This design was run with modified .lib files in place of the original ASAP7 PDK's. Gate delays, capacitances and power were changed (see the excerpt below), so these are not the results of the original ASAP7. The PDK's .lef, .gds and wire RC files are unchanged.

[src/rtl/dma_axil_wr_arbiter_pkg.sv]
// Shared encodings for the DMA AXI-Lite write arbiter: FSM states, watchdog width, BRESP codes.
// Imported by the arbiter top and reusable by the sibling read/response arbiters.
package dma_axil_wr_arbiter_pkg;

  localparam int DMA_ARB_WR_FSM_WIDTH = 2;
  localparam int AXIL_CNT_WIDTH       = 8;

  typedef enum logic [DMA_ARB_WR_FSM_WIDTH-1:0] {
    FSM_DMA_ARB_WR_IDLE     = 2'd0,
    FSM_DMA_ARB_WR_CH0      = 2'd1,
    FSM_DMA_ARB_WR_CH1      = 2'd2,
    FSM_DMA_ARB_WR_ABORTING = 2'd3
  } dma_arb_wr_state_e;

  localparam logic [1:0] AXIL_BRESP_OKAY   = 2'b00;
  localparam logic [1:0] AXIL_BRESP_SLVERR = 2'b10;

endpackage

[src/rtl/dma_axil_wr_arbiter_rr_arb2.sv]
// Two-requester round-robin picker: combinational one-hot grant, pointer flips on contended grant when enabled.
// Zero-latency pick; the caller decides when a pick is consumed via i_en.
module dma_rr_arb2 (
  input  logic       i_clk,
  input  logic       i_reset,
  input  logic [1:0] i_req,
  input  logic       i_en,
  output logic [1:0] o_gnt
);

  logic ptr_q, ptr_d;

  always_comb begin
    o_gnt = 2'b00;
    ptr_d = ptr_q;
    case (i_req)
      2'b01: o_gnt = 2'b01;
      2'b10: o_gnt = 2'b10;
      2'b11: begin
        // ptr_q = 0 favours ch0; the loser becomes the favourite next time
        o_gnt = ptr_q ? 2'b10 : 2'b01;
        if (i_en) ptr_d = ~ptr_q;
      end
      default: o_gnt = 2'b00;
    endcase
  end

  always_ff @(posedge i_clk) begin
    if (i_reset) ptr_q <= 1'b0;
    else         ptr_q <= ptr_d;
  end

endmodule

[src/rtl/dma_axil_wr_arbiter.sv]
// Round-robin arbiter of two DMA write channels onto one AXI-Lite master; grant one cycle after request,
// AW/W/B forwarded combinationally; abort drains outstanding master beats, swallows B, returns SLVERR.
module dma_axil_wr_arbiter
  import dma_axil_wr_arbiter_pkg::*;
#(
  parameter int ADDR_WIDTH = 32,
  parameter int DATA_WIDTH = 32,
  parameter int TIMEOUT    = 255
) (
  input  logic                    i_clk,
  input  logic                    i_reset,
  input  logic                    i_abort,
  input  logic [ADDR_WIDTH-1:0]   i_ch0_awaddr,
  input  logic                    i_ch0_awvalid,
  output logic                    o_ch0_awready,
  input  logic [DATA_WIDTH-1:0]   i_ch0_wdata,
  input  logic [DATA_WIDTH/8-1:0] i_ch0_wstrb,
  input  logic                    i_ch0_wvalid,
  output logic                    o_ch0_wready,
  output logic [1:0]              o_ch0_bresp,
  output logic                    o_ch0_bvalid,
  input  logic                    i_ch0_bready,
  input  logic [ADDR_WIDTH-1:0]   i_ch1_awaddr,
  input  logic                    i_ch1_awvalid,
  output logic                    o_ch1_awready,
  input  logic [DATA_WIDTH-1:0]   i_ch1_wdata,
  input  logic [DATA_WIDTH/8-1:0] i_ch1_wstrb,
  input  logic                    i_ch1_wvalid,
  output logic                    o_ch1_wready,
  output logic [1:0]              o_ch1_bresp,
  output logic                    o_ch1_bvalid,
  input  logic                    i_ch1_bready,
  output logic [ADDR_WIDTH-1:0]   o_m_awaddr,
  output logic                    o_m_awvalid,
  input  logic                    i_m_awready,
  output logic [DATA_WIDTH-1:0]   o_m_wdata,
  output logic [DATA_WIDTH/8-1:0] o_m_wstrb,
  output logic                    o_m_wvalid,
  input  logic                    i_m_wready,
  input  logic [1:0]              i_m_bresp,
  input  logic                    i_m_bvalid,
  output logic                    o_m_bready,
  output logic [1:0]              o_grant,
  output logic                    o_busy,
  output logic                    o_abort_done,
  output logic                    o_timeout
);

  localparam int STRB_WIDTH = DATA_WIDTH / 8;
  localparam logic [AXIL_CNT_WIDTH-1:0] CNT_TIMEOUT = AXIL_CNT_WIDTH'(TIMEOUT);

  dma_arb_wr_state_e           state_q, state_d;
  logic [1:0]                  gnt_q, gnt_d;
  logic                        aw_done_q, aw_done_d;
  logic                        w_done_q, w_done_d;
  logic [AXIL_CNT_WIDTH-1:0]   cnt_q, cnt_d;
  logic [1:0]                  err_pend_q, err_pend_d;
  logic                        abort_done_q, abort_done_d;
  logic                        timeout_q, timeout_d;
  logic [ADDR_WIDTH-1:0]       lat_awaddr_q, lat_awaddr_d;
  logic [DATA_WIDTH-1:0]       lat_wdata_q, lat_wdata_d;
  logic [STRB_WIDTH-1:0]       lat_wstrb_q, lat_wstrb_d;

  logic                        sel_awvalid, sel_wvalid, sel_bready;
  logic [ADDR_WIDTH-1:0]       sel_awaddr;
  logic [DATA_WIDTH-1:0]       sel_wdata;
  logic [STRB_WIDTH-1:0]       sel_wstrb;
  logic                        fwd_awready, fwd_wready, fwd_bvalid;
  logic                        aw_hs, w_hs, b_hs;
  logic [1:0]                  arb_req, arb_gnt;
  logic                        arb_en;

  // A channel still owed an abort SLVERR must collect it before it can win again
  assign arb_req = {i_ch1_awvalid & ~err_pend_q[1], i_ch0_awvalid & ~err_pend_q[0]};

  dma_rr_arb2 u_rr_arb (
    .i_clk   (i_clk),
    .i_reset (i_reset),
    .i_req   (arb_req),
    .i_en    (arb_en),
    .o_gnt   (arb_gnt)
  );

  always_comb begin
    sel_awvalid = 1'b0;
    sel_wvalid  = 1'b0;
    sel_bready  = 1'b0;
    sel_awaddr  = '0;
    sel_wdata   = '0;
    sel_wstrb   = '0;
    if (gnt_q[0]) begin
      sel_awvalid = i_ch0_awvalid;
      sel_wvalid  = i_ch0_wvalid;
      sel_bready  = i_ch0_bready;
      sel_awaddr  = i_ch0_awaddr;
      sel_wdata   = i_ch0_wdata;
      sel_wstrb   = i_ch0_wstrb;
    end else if (gnt_q[1]) begin
      sel_awvalid = i_ch1_awvalid;
      sel_wvalid  = i_ch1_wvalid;
      sel_bready  = i_ch1_bready;
      sel_awaddr  = i_ch1_awaddr;
      sel_wdata   = i_ch1_wdata;
      sel_wstrb   = i_ch1_wstrb;
    end
  end

  always_comb begin
    o_m_awvalid = 1'b0;
    o_m_awaddr  = '0;
    o_m_wvalid  = 1'b0;
    o_m_wdata   = '0;
    o_m_wstrb   = '0;
    o_m_bready  = 1'b0;
    fwd_awready = 1'b0;
    fwd_wready  = 1'b0;
    fwd_bvalid  = 1'b0;
    case (state_q)
      FSM_DMA_ARB_WR_CH0, FSM_DMA_ARB_WR_CH1: begin
        o_m_awvalid = sel_awvalid & ~aw_done_q;
        o_m_awaddr  = sel_awaddr;
        o_m_wvalid  = sel_wvalid & ~w_done_q;
        o_m_wdata   = sel_wdata;
        o_m_wstrb   = sel_wstrb;
        fwd_awready = i_m_awready & ~aw_done_q;
        fwd_wready  = i_m_wready & ~w_done_q;
        fwd_bvalid  = i_m_bvalid & aw_done_q & w_done_q;
        o_m_bready  = sel_bready & aw_done_q & w_done_q;
      end
      FSM_DMA_ARB_WR_ABORTING: begin
        // Beats already offered to the master are held from the latch until accepted
        o_m_awvalid = ~aw_done_q;
        o_m_awaddr  = lat_awaddr_q;
        o_m_wvalid  = ~w_done_q;
        o_m_wdata   = lat_wdata_q;
        o_m_wstrb   = lat_wstrb_q;
        o_m_bready  = aw_done_q & w_done_q;
      end
      default: ;
    endcase
  end

  assign aw_hs = o_m_awvalid & i_m_awready;
  assign w_hs  = o_m_wvalid & i_m_wready;
  assign b_hs  = i_m_bvalid & o_m_bready;

  always_comb begin
    state_d      = state_q;
    gnt_d        = gnt_q;
    aw_done_d    = aw_done_q | aw_hs;
    w_done_d     = w_done_q | w_hs;
    cnt_d        = '0;
    err_pend_d   = err_pend_q & ~{i_ch1_bready, i_ch0_bready};
    abort_done_d = 1'b0;
    timeout_d    = 1'b0;
    lat_awaddr_d = lat_awaddr_q;
    lat_wdata_d  = lat_wdata_q;
    lat_wstrb_d  = lat_wstrb_q;
    arb_en       = 1'b0;
    case (state_q)
      FSM_DMA_ARB_WR_IDLE: begin
        aw_done_d = 1'b0;
        w_done_d  = 1'b0;
        if (!i_abort && (arb_gnt != 2'b00)) begin
          arb_en  = 1'b1;
          gnt_d   = arb_gnt;
          state_d = arb_gnt[0] ? FSM_DMA_ARB_WR_CH0 : FSM_DMA_ARB_WR_CH1;
        end
      end
      FSM_DMA_ARB_WR_CH0, FSM_DMA_ARB_WR_CH1: begin
        if (b_hs) begin
          aw_done_d = 1'b0;
          w_done_d  = 1'b0;
          gnt_d     = 2'b00;
          state_d   = FSM_DMA_ARB_WR_IDLE;
        end else if (i_abort) begin
          // A beat the channel never offered is treated as done: nothing to drain
          aw_done_d    = aw_done_q | aw_hs | ~sel_awvalid;
          w_done_d     = w_done_q | w_hs | ~sel_wvalid;
          lat_awaddr_d = sel_awaddr;
          lat_wdata_d  = sel_wdata;
          lat_wstrb_d  = sel_wstrb;
          state_d      = FSM_DMA_ARB_WR_ABORTING;
        end
      end
      FSM_DMA_ARB_WR_ABORTING: begin
        cnt_d = cnt_q + 1'b1;
        if (b_hs || (cnt_d == CNT_TIMEOUT)) begin
          state_d      = FSM_DMA_ARB_WR_IDLE;
          gnt_d        = 2'b00;
          aw_done_d    = 1'b0;
          w_done_d     = 1'b0;
          cnt_d        = '0;
          abort_done_d = 1'b1;
          timeout_d    = ~b_hs;
          err_pend_d   = err_pend_d | gnt_q;
        end
      end
      default: begin
        state_d   = FSM_DMA_ARB_WR_IDLE;
        gnt_d     = 2'b00;
        aw_done_d = 1'b0;
        w_done_d  = 1'b0;
      end
    endcase
  end

  always_ff @(posedge i_clk) begin
    if (i_reset) begin
      state_q      <= FSM_DMA_ARB_WR_IDLE;
      gnt_q        <= 2'b00;
      aw_done_q    <= 1'b0;
      w_done_q     <= 1'b0;
      cnt_q        <= '0;
      err_pend_q   <= 2'b00;
      abort_done_q <= 1'b0;
      timeout_q    <= 1'b0;
      lat_awaddr_q <= '0;
      lat_wdata_q  <= '0;
      lat_wstrb_q  <= '0;
    end else begin
      state_q      <= state_d;
      gnt_q        <= gnt_d;
      aw_done_q    <= aw_done_d;
      w_done_q     <= w_done_d;
      cnt_q        <= cnt_d;
      err_pend_q   <= err_pend_d;
      abort_done_q <= abort_done_d;
      timeout_q    <= timeout_d;
      lat_awaddr_q <= lat_awaddr_d;
      lat_wdata_q  <= lat_wdata_d;
      lat_wstrb_q  <= lat_wstrb_d;
    end
  end

  assign o_ch0_awready = gnt_q[0] & fwd_awready;
  assign o_ch0_wready  = gnt_q[0] & fwd_wready;
  assign o_ch0_bvalid  = (gnt_q[0] & fwd_bvalid) | err_pend_q[0];
  assign o_ch0_bresp   = err_pend_q[0] ? AXIL_BRESP_SLVERR :
                         (gnt_q[0] & fwd_bvalid) ? i_m_bresp : AXIL_BRESP_OKAY;
  assign o_ch1_awready = gnt_q[1] & fwd_awready;
  assign o_ch1_wready  = gnt_q[1] & fwd_wready;
  assign o_ch1_bvalid  = (gnt_q[1] & fwd_bvalid) | err_pend_q[1];
  assign o_ch1_bresp   = err_pend_q[1] ? AXIL_BRESP_SLVERR :
                         (gnt_q[1] & fwd_bvalid) ? i_m_bresp : AXIL_BRESP_OKAY;

  assign o_grant      = gnt_q;
  assign o_busy       = (state_q != FSM_DMA_ARB_WR_IDLE);
  assign o_abort_done = abort_done_q;
  assign o_timeout    = timeout_q;

endmodule

[config.mk]
export PLATFORM = asap7
export DESIGN_NAME = dma_axil_wr_arbiter
export DESIGN_NICKNAME = d
export VERILOG_FILES = /design/src/rtl/dma_axil_wr_arbiter_pkg.sv /design/src/rtl/dma_axil_wr_arbiter_rr_arb2.sv /design/src/rtl/dma_axil_wr_arbiter.sv
export SDC_FILE = /design/constraint.sdc
export NUM_CORES = 1
export LEC_CHECK = 0
export BUFFER_PORTS_ARGS = -buffer_cell BUFx4_ASAP7_75t_R
export CAP_MARGIN = 20
export CORE_MARGIN = 0.5
export CORE_UTILIZATION = 55
export CORNER = TC
export DETAILED_ROUTE_END_ITERATION = 8
export PLACE_DENSITY = 0.95
export SETUP_SLACK_MARGIN = 2.0
export SYNTH_ARGS = -nofsm -noshare
export SYNTH_HDL_FRONTEND = slang
export SYNTH_SLANG_ARGS = --single-unit
export TC_NLDM_LIB_FILES = /design/modified/asap7sc7p5t_AO_RVT_TT_nldm_211120.lib /design/modified/asap7sc7p5t_INVBUF_RVT_TT_nldm_220122.lib /design/modified/asap7sc7p5t_OA_RVT_TT_nldm_211120.lib /design/modified/asap7sc7p5t_SIMPLE_RVT_TT_nldm_211120.lib /design/modified/asap7sc7p5t_SEQ_RVT_TT_nldm_220123.lib
[constraint.sdc]
# times in ps, capacitances in fF
create_clock -name i_clk -period 640 [get_ports i_clk]
set_input_delay 32 -clock i_clk [delete_from_list [all_inputs] [get_ports i_clk]]
set_output_delay 32 -clock i_clk [all_outputs]
set_load 0.5 [all_outputs]
[asap7_excerpts/config.mk]
# Excerpt of asap7/config.mk
# A value set with ?= is a default, which the design's own settings replace.
export DONT_USE_CELLS          = *x1p*_ASAP7* *xp*_ASAP7*
export DONT_USE_CELLS          += SDF* ICG*
export IO_PLACER_H             ?= M4
export IO_PLACER_V             ?= M5
export PLACE_DENSITY ?= 0.60
export MIN_ROUTING_LAYER       ?= M2
export MIN_CLK_ROUTING_LAYER   ?= M4
export MAX_ROUTING_LAYER       ?= M7
[asap7_excerpts/tech.lef]
# Excerpt of asap7/lef/asap7_tech_1x_201209.lef
LAYER M2
  TYPE ROUTING ;
  DIRECTION HORIZONTAL ;
  WIDTH 0.018 ;
  PITCH 0.045 0.036 ;
END M2
LAYER M3
  TYPE ROUTING ;
  DIRECTION VERTICAL ;
  PITCH 0.036 ;
  WIDTH 0.018 ;
END M3
LAYER M4
  TYPE ROUTING ;
  DIRECTION HORIZONTAL ;
  PITCH 0.048 ;
  WIDTH 0.024 ;
END M4
LAYER M5
  TYPE ROUTING ;
  DIRECTION VERTICAL ;
  PITCH 0.048 ;
  WIDTH 0.024 ;
END M5
LAYER M6
  TYPE ROUTING ;
  DIRECTION HORIZONTAL ;
  PITCH 0.064 ;
  WIDTH 0.032 ;
END M6
LAYER M7
  TYPE ROUTING ;
  DIRECTION VERTICAL ;
  PITCH 0.064 ;
  WIDTH 0.032 ;
  TYPE ROUTING ;
  DIRECTION VERTICAL ;
END M7
# Excerpt of asap7/lef/asap7sc7p5t_28_R_1x_220121a.lef
SITE asap7sc7p5t
  CLASS CORE ;
  SIZE 0.054 BY 0.270 ;
END asap7sc7p5t
[asap7_excerpts/setRC.tcl]
# Excerpt of asap7/setRC.tcl
# Resistance in kohm and capacitance in fF, per um of wire. Final timing uses extracted values instead.
set_layer_rc -layer M2 -resistance 4.62311E-02 -capacitance 1.84542E-01
set_layer_rc -layer M3 -resistance 3.63251E-02 -capacitance 1.53955E-01
set_layer_rc -layer M4 -resistance 2.03083E-02 -capacitance 1.89434E-01
set_layer_rc -layer M5 -resistance 1.93005E-02 -capacitance 1.71593E-01
set_layer_rc -layer M6 -resistance 1.18619E-02 -capacitance 1.76146E-01
set_layer_rc -layer M7 -resistance 1.25311E-02 -capacitance 1.47030E-01
set_wire_rc -signal -resistance 3.23151E-02 -capacitance 1.73323E-01
set_wire_rc -clock -resistance 5.13971E-02 -capacitance 1.44549E-01
[asap7_excerpts/modified/cells.lib]
/* Modified .lib (not the original ASAP7 values) */
/* An excerpt, not the whole library; the values are the modified ones that the flow read. Cells:
   for some kinds of gate, the type with the most total area after synthesis of the first run. It
   also covers part of the worst setup path after synthesis of the first run. Delay tables are given
   for some arcs of that path, cut to the rows and columns near its slews and loads. Where several
   tables fit an arc's edges, the slowest sets its delay; tables that set no delay on this path are
   left out. Further tables are examples, with their first few index points only. All files have the
   units and conditions of the first. Everything else is left out. */
/* /design/modified/asap7sc7p5t_AO_RVT_TT_nldm_211120.lib (modified) */
library (asap7sc7p5t_AO_RVT_TT_nldm_211120) {
  delay_model : table_lookup;
  capacitive_load_unit (1,ff);
  leakage_power_unit : "1pW";
  time_unit : "1ps";
  voltage_unit : "1V";
  input_threshold_pct_fall : 50;
  input_threshold_pct_rise : 50;
  nom_voltage : 0.7;
  output_threshold_pct_fall : 50;
  output_threshold_pct_rise : 50;
  slew_lower_threshold_pct_fall : 10;
  slew_lower_threshold_pct_rise : 10;
  slew_upper_threshold_pct_fall : 90;
  slew_upper_threshold_pct_rise : 90;
  lu_table_template (delay_template_7x7_x1) {
    variable_1 : input_net_transition;
    variable_2 : total_output_net_capacitance;
  }
  power_lut_template (power_template_7x7_x1) {
    variable_1 : input_transition_time;
    variable_2 : total_output_net_capacitance;
  }
  cell (AOI211x1_ASAP7_75t_R) {
    area : 0.17496;
    leakage_power () {
      value : 130.31;
    }
    pin (Y) {
      direction : output;
      function : "(!A1 * !B * !C) + (!A2 * !B * !C)";
      internal_power () {
        related_pin : "C";
        when : "(!A1 * !A2 * !B)";
        rise_power (power_template_7x7_x1) {
          index_1 ("5, 10, 20");
          index_2 ("0.72, 1.44");
          values ( \
            "0.212501, 0.21529", \
            "0.207304, 0.209995", \
            "0.203002, 0.205905" \
          );
        }
      }
    }
    pin (A1) {
      direction : input;
      capacitance : 0.6078;
    }
    pin (A2) {
      direction : input;
      capacitance : 0.669743;
    }
    pin (B) {
      direction : input;
      capacitance : 0.651697;
    }
    pin (C) {
      direction : input;
      capacitance : 0.713501;
    }
  }
  cell (AOI21x1_ASAP7_75t_R) {
    area : 0.11664;
    pin (Y) {
      direction : output;
      function : "(!A1 * !B) + (!A2 * !B)";
      timing () {
        related_pin : "A2";
        timing_sense : negative_unate;
        timing_type : combinational;
        cell_fall (delay_template_7x7_x1) {
          index_1 ("10, 20");
          index_2 ("1.44, 2.88");
          values ( \
            "8.79997, 12.0766", \
            "10.5555, 13.9836" \
          );
        }
      }
    }
    pin (A1) {
      direction : input;
      capacitance : 0.823265;
    }
    pin (A2) {
      direction : input;
      capacitance : 0.712834;
    }
    pin (B) {
      direction : input;
      capacitance : 0.839434;
    }
  }
}
/* /design/modified/asap7sc7p5t_INVBUF_RVT_TT_nldm_220122.lib (modified) */
library (asap7sc7p5t_INVBUF_RVT_TT_nldm_211120) {
  lu_table_template (delay_template_7x7_x1) {
    variable_1 : input_net_transition;
    variable_2 : total_output_net_capacitance;
  }
  cell (BUFx2_ASAP7_75t_R) {
    area : 0.0729;
    leakage_power () {
      value : 135.062;
    }
    pin (Y) {
      direction : output;
      function : "A";
    }
    pin (A) {
      direction : input;
      capacitance : 0.518251;
    }
  }
  cell (BUFx3_ASAP7_75t_R) {
    area : 0.08748;
    pin (Y) {
      direction : output;
      function : "A";
      timing () {
        related_pin : "A";
        timing_sense : positive_unate;
        timing_type : combinational;
        cell_rise (delay_template_7x7_x1) {
          index_1 ("5, 10");
          index_2 ("2.88, 5.76, 11.52");
          values ( \
            "24.6628, 30.5304, 41.4779", \
            "27.1093, 32.9733, 43.9332" \
          );
        }
      }
    }
    pin (A) {
      direction : input;
      capacitance : 0.610702;
    }
  }
  cell (INVx1_ASAP7_75t_R) {
    area : 0.04374;
    leakage_power () {
      value : 86.4584;
    }
    pin (Y) {
      direction : output;
      function : "!A";
      timing () {
        related_pin : "A";
        timing_sense : negative_unate;
        timing_type : combinational;
        cell_rise (delay_template_7x7_x1) {
          index_1 ("5, 10, 20");
          index_2 ("0.72, 1.44, 2.88");
          values ( \
            "5.59479, 7.97141, 12.6162", \
            "7.04648, 9.40888, 14.0234", \
            "9.39049, 12.3676, 17.1433" \
          );
        }
      }
    }
    pin (A) {
      direction : input;
      capacitance : 0.508341;
    }
  }
}
/* /design/modified/asap7sc7p5t_OA_RVT_TT_nldm_211120.lib (modified) */
library (asap7sc7p5t_OA_RVT_TT_nldm_211120) {
  lu_table_template (delay_template_7x7_x1) {
    variable_1 : input_net_transition;
    variable_2 : total_output_net_capacitance;
  }
  power_lut_template (power_template_7x7_x1) {
    variable_1 : input_transition_time;
    variable_2 : total_output_net_capacitance;
  }
  cell (OA21x2_ASAP7_75t_R) {
    area : 0.10206;
    pin (Y) {
      direction : output;
      function : "(A1 * B) + (A2 * B)";
      timing () {
        related_pin : "B";
        timing_sense : positive_unate;
        timing_type : combinational;
        when : "(A1 * !A2)";
        cell_rise (delay_template_7x7_x1) {
          index_1 ("10, 20, 40");
          index_2 ("1.44, 2.88");
          values ( \
            "20.1904, 23.4252", \
            "22.2045, 25.4342", \
            "25.7798, 29.0487" \
          );
        }
      }
    }
    pin (A1) {
      direction : input;
      capacitance : 0.449294;
    }
    pin (A2) {
      direction : input;
      capacitance : 0.473762;
    }
    pin (B) {
      direction : input;
      capacitance : 0.46385;
    }
  }
  cell (OAI22x1_ASAP7_75t_R) {
    area : 0.1458;
    leakage_power () {
      value : 168.906;
    }
    pin (Y) {
      direction : output;
      function : "(!A1 * !A2) + (!B1 * !B2)";
      internal_power () {
        related_pin : "B2";
        when : "(!A1 * A2 * !B1)";
        rise_power (power_template_7x7_x1) {
          index_1 ("5, 10, 20");
          index_2 ("0.72, 1.44");
          values ( \
            "0.252701, 0.253253", \
            "0.248701, 0.248797", \
            "0.245331, 0.246662" \
          );
        }
      }
    }
    pin (A1) {
      direction : input;
      capacitance : 0.866919;
    }
    pin (A2) {
      direction : input;
      capacitance : 0.978642;
    }
    pin (B1) {
      direction : input;
      capacitance : 0.792786;
    }
    pin (B2) {
      direction : input;
      capacitance : 0.90865;
    }
  }
}
/* /design/modified/asap7sc7p5t_SIMPLE_RVT_TT_nldm_211120.lib (modified) */
library (asap7sc7p5t_SIMPLE_RVT_TT_nldm_211120) {
  lu_table_template (delay_template_7x7_x1) {
    variable_1 : input_net_transition;
    variable_2 : total_output_net_capacitance;
  }
  cell (AND3x1_ASAP7_75t_R) {
    area : 0.08748;
    leakage_power () {
      value : 125.95;
    }
    pin (Y) {
      direction : output;
      function : "(A * B * C)";
      timing () {
        related_pin : "A";
        timing_sense : positive_unate;
        timing_type : combinational;
        cell_rise (delay_template_7x7_x1) {
          index_1 ("5, 10, 20");
          index_2 ("0.72, 1.44");
          values ( \
            "17.7416, 20.8053", \
            "18.7912, 21.8932", \
            "21.1127, 24.1256" \
          );
        }
      }
    }
    pin (A) {
      direction : input;
      capacitance : 0.572062;
    }
    pin (B) {
      direction : input;
      capacitance : 0.536425;
    }
    pin (C) {
      direction : input;
      capacitance : 0.535721;
    }
  }
  cell (MAJx2_ASAP7_75t_R) {
    area : 0.13122;
    leakage_power () {
      value : 251.7;
    }
    pin (Y) {
      direction : output;
      function : "(A * B) + (A * C) + (B * C)";
      timing () {
        related_pin : "A";
        timing_sense : positive_unate;
        timing_type : combinational;
        cell_rise (delay_template_7x7_x1) {
          index_1 ("5, 10, 20");
          index_2 ("1.44, 2.88");
          values ( \
            "21.5884, 25.4192", \
            "23.058, 26.8812", \
            "26.2804, 30.0887" \
          );
        }
      }
    }
    pin (A) {
      direction : input;
      capacitance : 0.549809;
    }
    pin (B) {
      direction : input;
      capacitance : 1.03749;
    }
    pin (C) {
      direction : input;
      capacitance : 0.882289;
    }
  }
  cell (NAND2x1_ASAP7_75t_R) {
    area : 0.08748;
    leakage_power () {
      value : 78.4625;
    }
    pin (Y) {
      direction : output;
      function : "(!A) + (!B)";
      timing () {
        related_pin : "A";
        timing_sense : negative_unate;
        timing_type : combinational;
        cell_rise (delay_template_7x7_x1) {
          index_1 ("5, 10");
          index_2 ("0.72, 1.44");
          values ( \
            "14.8393, 19.0781", \
            "17.2923, 21.6702" \
          );
        }
      }
    }
    pin (A) {
      direction : input;
      capacitance : 0.960478;
    }
    pin (B) {
      direction : input;
      capacitance : 0.960621;
    }
  }
  cell (NOR2x1_ASAP7_75t_R) {
    area : 0.08748;
    leakage_power () {
      value : 125.556;
    }
    pin (Y) {
      direction : output;
      function : "(!A * !B)";
      timing () {
        related_pin : "A";
        timing_sense : negative_unate;
        timing_type : combinational;
        cell_rise (delay_template_7x7_x1) {
          index_1 ("5, 10, 20");
          index_2 ("0.72, 1.44, 2.88");
          values ( \
            "12.8197, 16.695, 24.3296", \
            "14.8966, 18.8025, 26.4767", \
            "18.1941, 22.5404, 30.2558" \
          );
        }
      }
    }
    pin (A) {
      direction : input;
      capacitance : 1.07146;
    }
    pin (B) {
      direction : input;
      capacitance : 1.08838;
    }
  }
  cell (OR3x1_ASAP7_75t_R) {
    area : 0.08748;
    leakage_power () {
      value : 87.92;
    }
    pin (Y) {
      direction : output;
      function : "(A) + (B) + (C)";
      timing () {
        related_pin : "C";
        timing_sense : positive_unate;
        timing_type : combinational;
        cell_fall (delay_template_7x7_x1) {
          index_1 ("10, 20");
          index_2 ("0.72, 1.44, 2.88");
          values ( \
            "32.2721, 36.2646, 42.8693", \
            "34.5904, 38.5773, 45.1547" \
          );
        }
      }
    }
    pin (A) {
      direction : input;
      capacitance : 0.443632;
    }
    pin (B) {
      direction : input;
      capacitance : 0.414797;
    }
    pin (C) {
      direction : input;
      capacitance : 0.415011;
    }
  }
  cell (XOR2x2_ASAP7_75t_R) {
    area : 0.16038;
    leakage_power () {
      value : 189.043;
    }
    pin (Y) {
      direction : output;
      function : "(A * !B) + (!A * B)";
      timing () {
        related_pin : "A";
        timing_sense : positive_unate;
        timing_type : combinational;
        when : "!B";
        cell_rise (delay_template_7x7_x1) {
          index_1 ("5, 10");
          index_2 ("1.44, 2.88, 5.76");
          values ( \
            "18.3659, 21.4806, 26.8188", \
            "19.3276, 22.4403, 27.7784" \
          );
        }
      }
    }
    pin (A) {
      direction : input;
      capacitance : 0.672211;
    }
    pin (B) {
      direction : input;
      capacitance : 0.709583;
    }
  }
}
/* /design/modified/asap7sc7p5t_SEQ_RVT_TT_nldm_220123.lib (modified) */
library (asap7sc7p5t_SEQ_RVT_TT_nldm_220123) {
  lu_table_template (delay_template_7x7) {
    variable_1 : input_net_transition;
    variable_2 : total_output_net_capacitance;
  }
  power_lut_template (passive_power_template_7x1) {
    variable_1 : input_transition_time;
  }
  cell (DFFHQNx1_ASAP7_75t_R) {
    area : 0.2916;
    leakage_power () {
      value : 335.416;
    }
    pin (QN) {
      direction : output;
      function : "IQN";
      timing () {
        related_pin : "CLK";
        timing_sense : non_unate;
        timing_type : rising_edge;
        cell_rise (delay_template_7x7) {
          index_1 ("5, 10");
          index_2 ("0.72, 1.44, 2.88");
          values ( \
            "44.0725, 48.653, 56.1132", \
            "45.6946, 50.2803, 57.7421" \
          );
        }
      }
    }
    pin (CLK) {
      direction : input;
      capacitance : 0.436757;
      internal_power () {
        when : "(!D * !QN)";
        fall_power (passive_power_template_7x1) {
          index_1 ("5, 10, 20");
          values ( \
            "0.344302, 0.342243, 0.338704" \
          );
        }
      }
    }
    pin (D) {
      direction : input;
      capacitance : 0.514116;
    }
    ff (IQN,IQNN) {
      clocked_on : "CLK";
      next_state : "!D";
    }
  }
}
# results with the modified .lib
Use of the excerpt's cells after synthesis of the first run
{ "synth_cells_by_type": {"columns": ["cell", "n", "area_um2"], "rows": [
  ["DFFHQNx1", 87, 25.369],
  ["AOI211x1", 69, 12.072],
  ["OAI22x1", 68, 9.914],
  ["AND3x1", 79, 6.911],
  ["BUFx2", 57, 4.155],
  ["BUFx3", 9, 0.787],
  ["NAND2x1", 9, 0.787],
  ["INVx1", 16, 0.700],
  ["XOR2x2", 4, 0.642],
  ["OA21x2", 6, 0.612],
  ["OR3x1", 7, 0.612],
  ["NOR2x1", 5, 0.437],
  ["MAJx2", 2, 0.262],
  ["AOI21x1", 1, 0.117],
  ["other types (14)", 119, 15.207],
  ["total", 538, 78.586]
]} }

Worst setup path after synthesis of the first run, arc by arc
Ideal clock, no wire load.
{ "synth_path_start": {"path_kind": "reg-to-reg", "launch_clock_arrival_ps": 0.0} }
{ "synth_arcs": {"columns": ["cell", "pins", "edge_in_out", "input_slew_ps", "load_cap_fF", "cell_delay_ps", "out_arrival_ps"], "rows": [
  ["DFFHQNx1", "CLK -> QN", "rise -> rise", 0.0, 1.17, 45.3, 45.3],
  ["BUFx6f", "A -> Y", "rise -> rise", 20.8, 5.71, 31.0, 76.3],
  ["OR2x2", "A -> Y", "rise -> rise", 17.9, 0.61, 23.5, 99.8],
  ["BUFx3", "A -> Y", "rise -> rise", 8.6, 3.45, 27.6, 127.4],
  ["OA21x2", "B -> Y", "rise -> rise", 20.1, 1.13, 21.5, 148.9],
  ["AOI21x1", "A2 -> Y", "rise -> fall", 10.2, 1.49, 8.9, 157.9],
  ["OR3x1", "C -> Y", "fall -> fall", 14.7, 0.61, 32.7, 190.6],
  ["BUFx3", "A -> Y", "fall -> fall", 12.5, 4.83, 33.4, 224.0],
  ["BUFx6f", "A -> Y", "fall -> fall", 21.5, 6.90, 34.3, 258.3],
  ["OAI21x1", "A2 -> Y", "fall -> rise", 17.7, 0.47, 11.1, 269.4],
  ["OA21x2", "A2 -> Y", "rise -> rise", 12.5, 0.51, 17.9, 287.3]
]} }
{ "synth_capture": {"t_arrival_ps": 287.3, "required_ps": 625.6, "path_slack_ps": 338.3} }

# results with the modified .lib
==> results.yml, run 1 <==
power_and_ir_drop:
  ir_worst_vdd_mv: 2.81
  p_leak_nw: 123
  p_total_mw: 0.722
  p_per_area_mw_per_mm2: 6400
synthesis:
  synth_cell_types: 28
  synth_top_area_frac: 0.323
  yosys.area.top_type: "DFFHQNx1"
  synth_nets: 688
  syn-cell-area_um2: 78.6
  synth.most_common_cell: "DFFHQNx1"
  synth_area_leaders: "DFFHQNx1, AOI211x1, AOI22x1, OAI22x1, AND3x1"
  synthTopCellsByCount: "DFFHQNx1, AND3x1, AOI211x1, AOI22x1, OAI22x1"
  yosysWarningCount: 1
  ys_async_sr_fraction: 0
  yosysSeqAreaShare: 0.323
  avgSynthCellArea_um2: 0.146
  synth-main-ff-cell: "DFFHQNx1"
  yosys_register_bits: 87
  syn_inst: 538
placement:
  dp_slack_ps: 244
  hpwl_mm: 1.30
  numPortBuffers: 235
  placed_cells: 798
  gp_congestion: 0.574
final_layout:
  area_delta_synth_final_pct: 43.6
  insertedDiodeCount: 0
  layout-drive-gt1-share: 0.502
  finalNetCount: 1016
  regArea_um2: 25.4
  fillCellCount: 553
  multi_input_area_um2: 47.1
  layoutNonFillerInstCount: 959
clocking:
  insertion_delay_ps: 92
  clockRootBuffer: "BUFx4"
  cts.sinks: 87
  cts_max_level: 3
  cts_tree: "done"
  cts.clk_slew.worst_paths_ps: 36
  post_cts_resized: 0
  cts_setup_buffers: 0
  cts_max_path_buffers: 2
  holdBufCountCts: 145
  cts_made_buffers: 9
critical_path:
  cp_max_fo: 37
  critical_path_required_ps: 608
  worstSetupEndpointType: "primary output"
  r2r-end: "aw_done_q"
  arrival_ps: 468
  start_kind: "flop"
  r2r_cells: 8
  critPathKind: "flop to primary output"
  ff2ff_setup_slack_ps: 226
  regToRegStartpoint: "o_grant[0]"
  critPathLaunch: "state_q[1]"
floorplan:
  initial_core_util: 0.557
  core_um2: 141
  die_h_um: 13.0
  die_w_um: 13.0
  rows: 44
  ioPinCount: 236
  dieArea_um2: 168
timing:
  max-slew-margin-rel: 0.265
  fmax_mhz: 2000
  fin_skew_ps: 5.03
  tightest_slew_ps: 235
  worst_slack_ps: 140
  drv_slew: 0
  finalCriticalPeriod_ps: 500
  setup-violations-final: 0
  hold_viol: 0
  hold_slack_ps: 12.2
  finalCritPeriodShare: 0.781
  rsz0062_at_grt: "false"
  setup_tns_ps: 0
global_route:
  grt_start_max_net_pins: 72
  overflow: 0
  grt_use_total: 0.156
  grt_pass1_vias: 7305
  grt_pass1_wl_mm: 3.40
route:
  firstDrtPassIters: 4
  wl_per_cell_um: 2.25
  vias: 7453
  drtAntennaViolNets: 0
  via_per_inst: 7.77
  first_iter_violations: 220
  route.detailed.drc: 0
  drt_wl_total_mm: 2.16
worst_hold_path:
  hp-start: "i_ch1_wdata[18]"
  hold_end: "lat_wdata_q[18]"
  hold_depth: 5
  hold_path.class: "primary input to flop"
run_status:
  outcome: "completed"
flow_run:
  cap_viol_max_count: 0
power by group:
part | switching (mW) | internal, mW | total [mW]
clock network | 0.0538 | 0.0321 | 0.0859
logic | 0.246 | 0.186 | 0.433
registers | 0.0449 | 0.159 | 0.204
stage by stage:
stage / util / cell area (um^2)
global placement: 0.711 / 100
CTS: 0.800 / 113
global route: 0.800 / 113
detailed placement: 0.711 / 100
floorplan: - / 78.6
finish: 0.800 / 113
logic make-up (layout without fill, tap and decap cells):
| kind of cell | count (synthesis) | after routing | synth area share |
|---|---|---|---|
| AOI/OAI and AO/OA | 230 | 230 | 0.440 |
| xor gates and xnor gates | 5 | 5 | 0.0102 |
| adders and majority gates | 2 | 2 | 0.00334 |
| buffers and inverters | 85 | 418 | 0.0774 |
| DFF | 87 | 87 | 0.323 |
| and+or+nand+nor | 129 | 129 | 0.146 |
area by class of cell:
| cell class | count | area share |
|---|---|---|
| Sequential cell | 87 | 0.225 |
| Clock buffer | 11 | 0.0138 |
| Timing Repair Buffer | 386 | 0.311 |
| Multi-Input combinational cell | 366 | 0.418 |
| Tap cell | 88 | 0.0227 |
| Inverter | 16 | 0.00633 |
| Clock inverter | 5 | 0.00323 |
flip-flops by register name (all words and copies together), names as in the netlist:
register	count
lat_wdata_q	32
cnt_q	8
u_rr_arb.ptr_q	1
lat_awaddr_q	32
o_grant	2
lat_wstrb_q	4
o_abort_done	1
o_timeout	1
state_q	2
err_pend_q	2
w_done_q	1
aw_done_q	1
metal layers:
layer	track usage	part of all wire	vias up	wire length, um
M1	-	-	2740	-
M2	0.321	0.30	3893	659
M3	0.342	0.52	638	1130
M4	0.0383	0.12	182	249
M5	0.0521	0.058	0	125
M6	0	0	0	0
M7	0	0	-	0
critical path, stage by stage, from the launching register on:
cell      delay (ps)
DFFHQNx1          84
XNOR2x2           81
BUFx3            114
OAI22x1           27
BUFx4             49
worst max-delay path by stage:
stage | cells after the start | endpoint | slack (ps)
finish | 4 | o_m_wstrb[2] | 140
global route | 4 | o_m_wstrb[2] | 128
CTS | 4 | o_m_wstrb[1] | 150
detailed placement | 7 | aw_done_q | 244
global placement | 7 | w_done_q | 257
floorplan | 10 | w_done_q | 338
placed cells by master, fill, tap and decap left out, types with 3 or more instances in the layout:
cell      synthesis  final
NAND2x1           9      9
XOR2x2            4      4
DFFHQNx1         87     87
OAI21x1           5      5
OR2x2             6      6
NOR2x1            5      5
INVx1            16     16
OA21x2            6      6
AOI211x1         69     69
AND2x2           13     13
AO21x1            6      6
AOI22x1          68     68
AND3x1           79     79
BUFx4             0    244
AND4x1            5      5
BUFx3             9      5
OR4x1             3      3
OR3x1             7      7
OAI22x1          68     68
AO32x1            3      3
BUFx2            57    145
Note: power is estimated with default switching activity, not from simulation.
==> run 2: changes to the inputs <==
--- a/config.mk
+++ b/config.mk
@@ -8,10 +8,10 @@
 export BUFFER_PORTS_ARGS = -buffer_cell BUFx4_ASAP7_75t_R
 export CAP_MARGIN = 20
 export CORE_MARGIN = 0.5
-export CORE_UTILIZATION = 55
+export CORE_UTILIZATION = 46
 export CORNER = TC
 export DETAILED_ROUTE_END_ITERATION = 8
-export PLACE_DENSITY = 0.95
+export PLACE_DENSITY = 0.9
 export SETUP_SLACK_MARGIN = 2.0
 export SYNTH_ARGS = -nofsm -noshare
 export SYNTH_HDL_FRONTEND = slang
==> constraint.sdc (replaced) <==
# times in ps, capacitances in fF
create_clock -name i_clk -period 400 [get_ports i_clk]
set_input_delay 20 -clock i_clk [delete_from_list [all_inputs] [get_ports i_clk]]
set_output_delay 20 -clock i_clk [all_outputs]
set_load 0.5 [all_outputs]
# results with the modified .lib
==> results.yml, run 2 (same netlist as run 1, synthesis figures left out) <==
critical_path:
  arrival_ps: 377
  worstSetupEndpoint: "o_m_wdata[3]"
  cp_max_fo: 41
  max_stage_delay_ps: 79
  regToRegStartpoint: "state_q[1]"
  ff2ff_setup_slack_ps: 15
  critPathKind: "flop to primary output"
  critical_path_required_ps: 380
  worstSetupEndpointType: "primary output"
  critPathLaunch: "state_q[0]"
  start_kind: "flop"
  crit_chain: "XNOR2x2 -> BUFx16f -> OAI22x1 -> BUFx4"
  r2r-end: "lat_wdata_q[31]"
  r2r_cells: 6
  worst_path_max_delay_cell: "DFFHQNx2"
final_layout:
  post-route-util: 0.756
  reg_top3: "lat_awaddr_q: 32 flops, lat_wdata_q: 32 flops, cnt_q: 8 flops"
  layout_commonest_cell: "BUFx2"
  insertedDiodeCount: 0
  final_cell_mix: "BUFx2, BUFx4, DFFHQNx1, AND3x1, AOI211x1"
  finalNetCount: 1198
  area_delta_synth_final_pct: 62.4
  layout-drive-gt1-share: 0.590
floorplan:
  ioPinCount: 236
  die_h_um: 14.1
  rows: 48
  initial_core_util: 0.466
  die_w_um: 14.1
  core_um2: 169
  dieArea_um2: 198
clocking:
  cts_tree: "done"
  clockRootBuffer: "BUFx4"
  insertion_delay_ps: 96
  cts_made_buffers: 9
  cts.clk_slew.worst_paths_ps: 40
  cts_max_path_buffers: 2
  cts_max_level: 3
  cts.sinks: 87
timing:
  hold_viol: 0
  tightest_slew_ps: 171
  rsz0062_at_grt: "true"
  setup_tns_ps: 0
  max-slew-margin-rel: 0.466
  finalCritPeriodShare: 0.994
  finalCriticalPeriod_ps: 397
  fmax_mhz: 2520
  setup-violations-final: 0
  drv_slew: 0
  fin_skew_ps: 7.55
route:
  firstDrtPassIters: 4
  via_per_inst: 7.21
  route.detailed.drc: 0
  vias: 8288
  first_iter_violations: 202
  wl_per_cell_um: 2.19
  drtAntennaViolNets: 0
  drt_wl_total_mm: 2.52
placement:
  hpwl_mm: 1.37
  numPortBuffers: 235
  gp_congestion: 0.570
global_route:
  grt_pass1_wl_mm: 3.46
  grt_start_max_net_pins: 76
  overflow: 0
  grt_pass1_vias: 7255
  grt_use_total: 0.134
run_status:
  outcome: "completed"
power_and_ir_drop:
  p_leak_nw: 142
  p_per_area_mw_per_mm2: 9990
  ir_worst_vdd_mv: 4.43
worst_hold_path:
  hold_depth: 5
  hold_path.class: "primary input to flop"
flow_run:
  cap_viol_max_count: 0
[run 2: per-stage QoR]
stage / hold WS (ps) / area (um^2) / total power [mW] / cells / setup WS, ps
floorplan: 42.7 / 78.6 / 0.809 / 538 / 98.3
global placement: 50.9 / 101 / 0.938 / 809 / 84.2
detailed placement: 51.0 / 101 / 0.953 / 809 / 77.4
CTS: -27.0 / 116 / 1.16 / 995 / 3.32
global route: -1.66 / 128 / 1.32 / 1149 / -7.17
finish: 3.97 / 128 / 1.28 / 1149 / 2.59
[run 2: worst min path at each step]
stage,endpoint,slack (ps),startpoint
floorplan,lat_awaddr_q[0],43,i_ch0_awaddr[0]
global placement,lat_awaddr_q[26],51,lat_awaddr_q[26]
detailed placement,lat_awaddr_q[0],51,lat_awaddr_q[0]
CTS,lat_awaddr_q[6],-27,i_ch0_awaddr[6]
global route,w_done_q,-2,i_ch1_wvalid
finish,w_done_q,4,i_ch1_wvalid
[run 2: worst max-delay path, delay by kind of cell (launching register included)]
| kind | cells | cell delay, ps |
|---|---|---|
| AO/OA/AOI/OAI | 1 | 24 |
| XOR/XNOR | 1 | 57 |
| buffers and inverters | 2 | 99 |
| flip-flops | 1 | 79 |
[run 2: report_power, final]
group	internal [mW]	total, mW	switching (mW)
Clock	0.0330	0.126	0.0933
Combinational	0.377	0.819	0.442
Sequential	0.255	0.329	0.0748
Total	0.664	1.28	0.611
[run 2: per-layer routing]
layer  global-route usage  wire, um  vias to the layer above  part of all wire
M1                      -         -                     3103                 -
M2                  0.278       773                     4398              0.31
M3                  0.285      1340                      638              0.53
M4                 0.0415       269                      149              0.11
M5                 0.0439       133                        0             0.053
M6                      0         0                        0                 0
M7                      0         0                        -                 0
[run 2: repair_timing]
| item | in CTS | in global routing |
|---|---|---|
| hold endpoints to repair | 73 | 35 |
| gates resized for setup | 3 | 20 |
| pin swaps | 1 | 0 |
| setup buffers | 0 | 3 |
| cloned | 1 | 0 |
| endpoints found under the setup margin | 43 | 70 |
| hold buffers | 169 | 151 |
[run 2: cell type report]
type	instances	area, um^2
clock buffers	9	0.919
clock inverters	7	0.889
fillers	619	41.1
inverters	16	0.714
multi-input cells	367	47.3
flip-flops and latches	87	25.4
well taps	96	2.80
repair buffers	567	49.6
==> run 3: changes to the inputs <==
==> constraint.sdc (replaced) <==
# times in ps, capacitances in fF
create_clock -name i_clk -period 340 [get_ports i_clk]
set_input_delay 17 -clock i_clk [delete_from_list [all_inputs] [get_ports i_clk]]
set_output_delay 17 -clock i_clk [all_outputs]
set_load 0.5 [all_outputs]
# results with the modified .lib
==> results.yml, run 3 (same netlist as run 1, synthesis figures left out) <==
global_route:
  grt_pass1_wl_mm: 3.84
  overflow: 0
  grt_use_total: 0.153
  grt_start_max_net_pins: 71
  grt_pass1_vias: 7860
placement:
  hpwl_mm: 1.38
  gp_congestion: 0.562
  dp_slack_ps: 35.2
  numPortBuffers: 235
  placedInstanceArea_um2: 102
  placed_cells: 812
critical_path:
  crit_chain: "AOI211x1 -> NAND2x1 -> OR2x2 -> NOR2x2 -> OR2x2 -> BUFx6f"
  r2r-end: "lat_wdata_q[31]"
  path_common_cell: "OR2x2"
  cp_max_fo: 7
  max_stage_delay_ps: 74
  worstSetupEndpoint: "o_ch0_bvalid"
  critPathLaunch: "state_q[1]"
  critical_path_required_ps: 323
  arrival_ps: 336
  start_kind: "flop"
  r2r_cells: 7
  regToRegStartpoint: "state_q[1]"
  ff2ff_setup_slack_ps: 10
  worst_path_max_delay_cell: "DFFHQNx2"
  critPathKind: "flop to primary output"
  worstSetupEndpointType: "primary output"
route:
  vias: 8644
  drt_wl_total_mm: 2.83
  drtAntennaViolNets: 0
  via_per_inst: 7.58
  first_iter_violations: 130
  firstDrtPassIters: 4
  route.detailed.drc: 0
  wl_per_cell_um: 2.48
clocking:
  cts_tree: "done"
  cts_max_path_buffers: 2
  insertion_delay_ps: 94
  cts.sinks: 87
  clockRootBuffer: "BUFx4"
  cts.clk_slew.worst_paths_ps: 39
  cts_made_buffers: 9
  cts_max_level: 3
run_status:
  failed_checks: "negative setup slack"
  outcome: "finished with violations"
timing:
  hold_viol: 0
  worst_slack_ps: -12.7
  fin_skew_ps: 5.26
  finalCritPeriodShare: 1.04
  rsz0062_at_grt: "true"
  setup-violations-final: 71
  finalCriticalPeriod_ps: 353
  drv_slew: 0
  max-slew-margin-rel: 0.477
  setup_tns_ps: -307
  tightest_slew_ps: 167
  fmax_mhz: 2840
final_layout:
  reg_top3: "lat_awaddr_q: 32 flops, lat_wdata_q: 32 flops, cnt_q: 8 flops"
  layout-drive-gt1-share: 0.591
  final_cell_mix: "BUFx2, BUFx4, DFFHQNx1, BUFx6f, AND3x1"
  finalNetCount: 1189
  fillCellCount: 576
  area_delta_synth_final_pct: 72.2
  layout_commonest_cell: "BUFx2"
  regArea_um2: 25.4
  insertedDiodeCount: 0
  layoutNonFillerInstCount: 1140
  finish.instance_area_um2: 135
  multi_input_area_um2: 47.7
power_and_ir_drop:
  p_per_area_mw_per_mm2: 12200
  p_leak_nw: 167
  p_total_mw: 1.65
  ir_worst_vdd_mv: 6.25
floorplan:
  die_w_um: 14.1
  ioPinCount: 236
  initial_core_util: 0.466
  dieArea_um2: 198
  die_h_um: 14.1
  core_um2: 169
  rows: 48
worst_hold_path:
  hp-start: "i_ch0_awvalid"
  hold_path.class: "primary input to flop"
  hold_depth: 6
flow_run:
  cap_viol_max_count: 0
[run 3: worst min path at each step]
stage | endpoint
after floorplan | lat_awaddr_q[0]
after global placement | lat_awaddr_q[29]
after detailed placement | lat_wstrb_q[1]
after CTS | lat_wdata_q[3]
after global routing | err_pend_q[0]
final | o_grant[1]
[run 3: repair_timing]
| item | in CTS | in global routing |
|---|---|---|
| setup endpoints to repair | 76 | 101 |
| gates cloned | 11 | 2 |
| hold endpoints to repair | 73 | 50 |
| pin swaps | 44 | 48 |
| hold buffers | 174 | 83 |
| resized for setup | 191 | 17 |
| setup buffers | 21 | 21 |
[run 3: final cells by class]
cell class / count / share of cell area
flip-flops and latches: 87 / 0.188
well taps: 96 / 0.0207
clock inverters: 6 / 0.00819
repair buffers: 558 / 0.417
inverters: 16 / 0.00539
clock buffers: 10 / 0.00916
multi-input cells: 367 / 0.352
[run 3: where the power goes]
group / switching, mW / leakage [nW] / internal (mW) / total, mW
logic: 0.570 / 135 / 0.522 / 1.09
clock network: 0.116 / 3.03 / 0.0521 / 0.168
registers: 0.0855 / 28.5 / 0.299 / 0.385
[run 3: per-layer routing]
| layer | routed length, um | track usage |
|---|---|---|
| M6 | 0 | 0 |
| M3 | 1510 | 0.338 |
| M4 | 335 | 0.0438 |
| M2 | 840 | 0.309 |
| M7 | 0 | 0 |
| M5 | 142 | 0.0462 |
[run 3: worst max-delay path, delay by kind of cell (launching register included)]
family	cells	cell delay (ps)
AO/OA/AOI/OAI	1	26
buffers and inverters	1	24
flip-flops	1	74
AND/OR/NAND/NOR	4	115
[run 3: stage by stage]
stage | util | hold WS, ps
5_1_grt | 0.802 | 3.55
3_5_place_dp | 0.605 | 50.8
2_1_floorplan | - | 39.7
4_1_cts | 0.750 | -30.7
6_report | 0.802 | 7.15
3_3_place_gp | 0.605 | 50.9
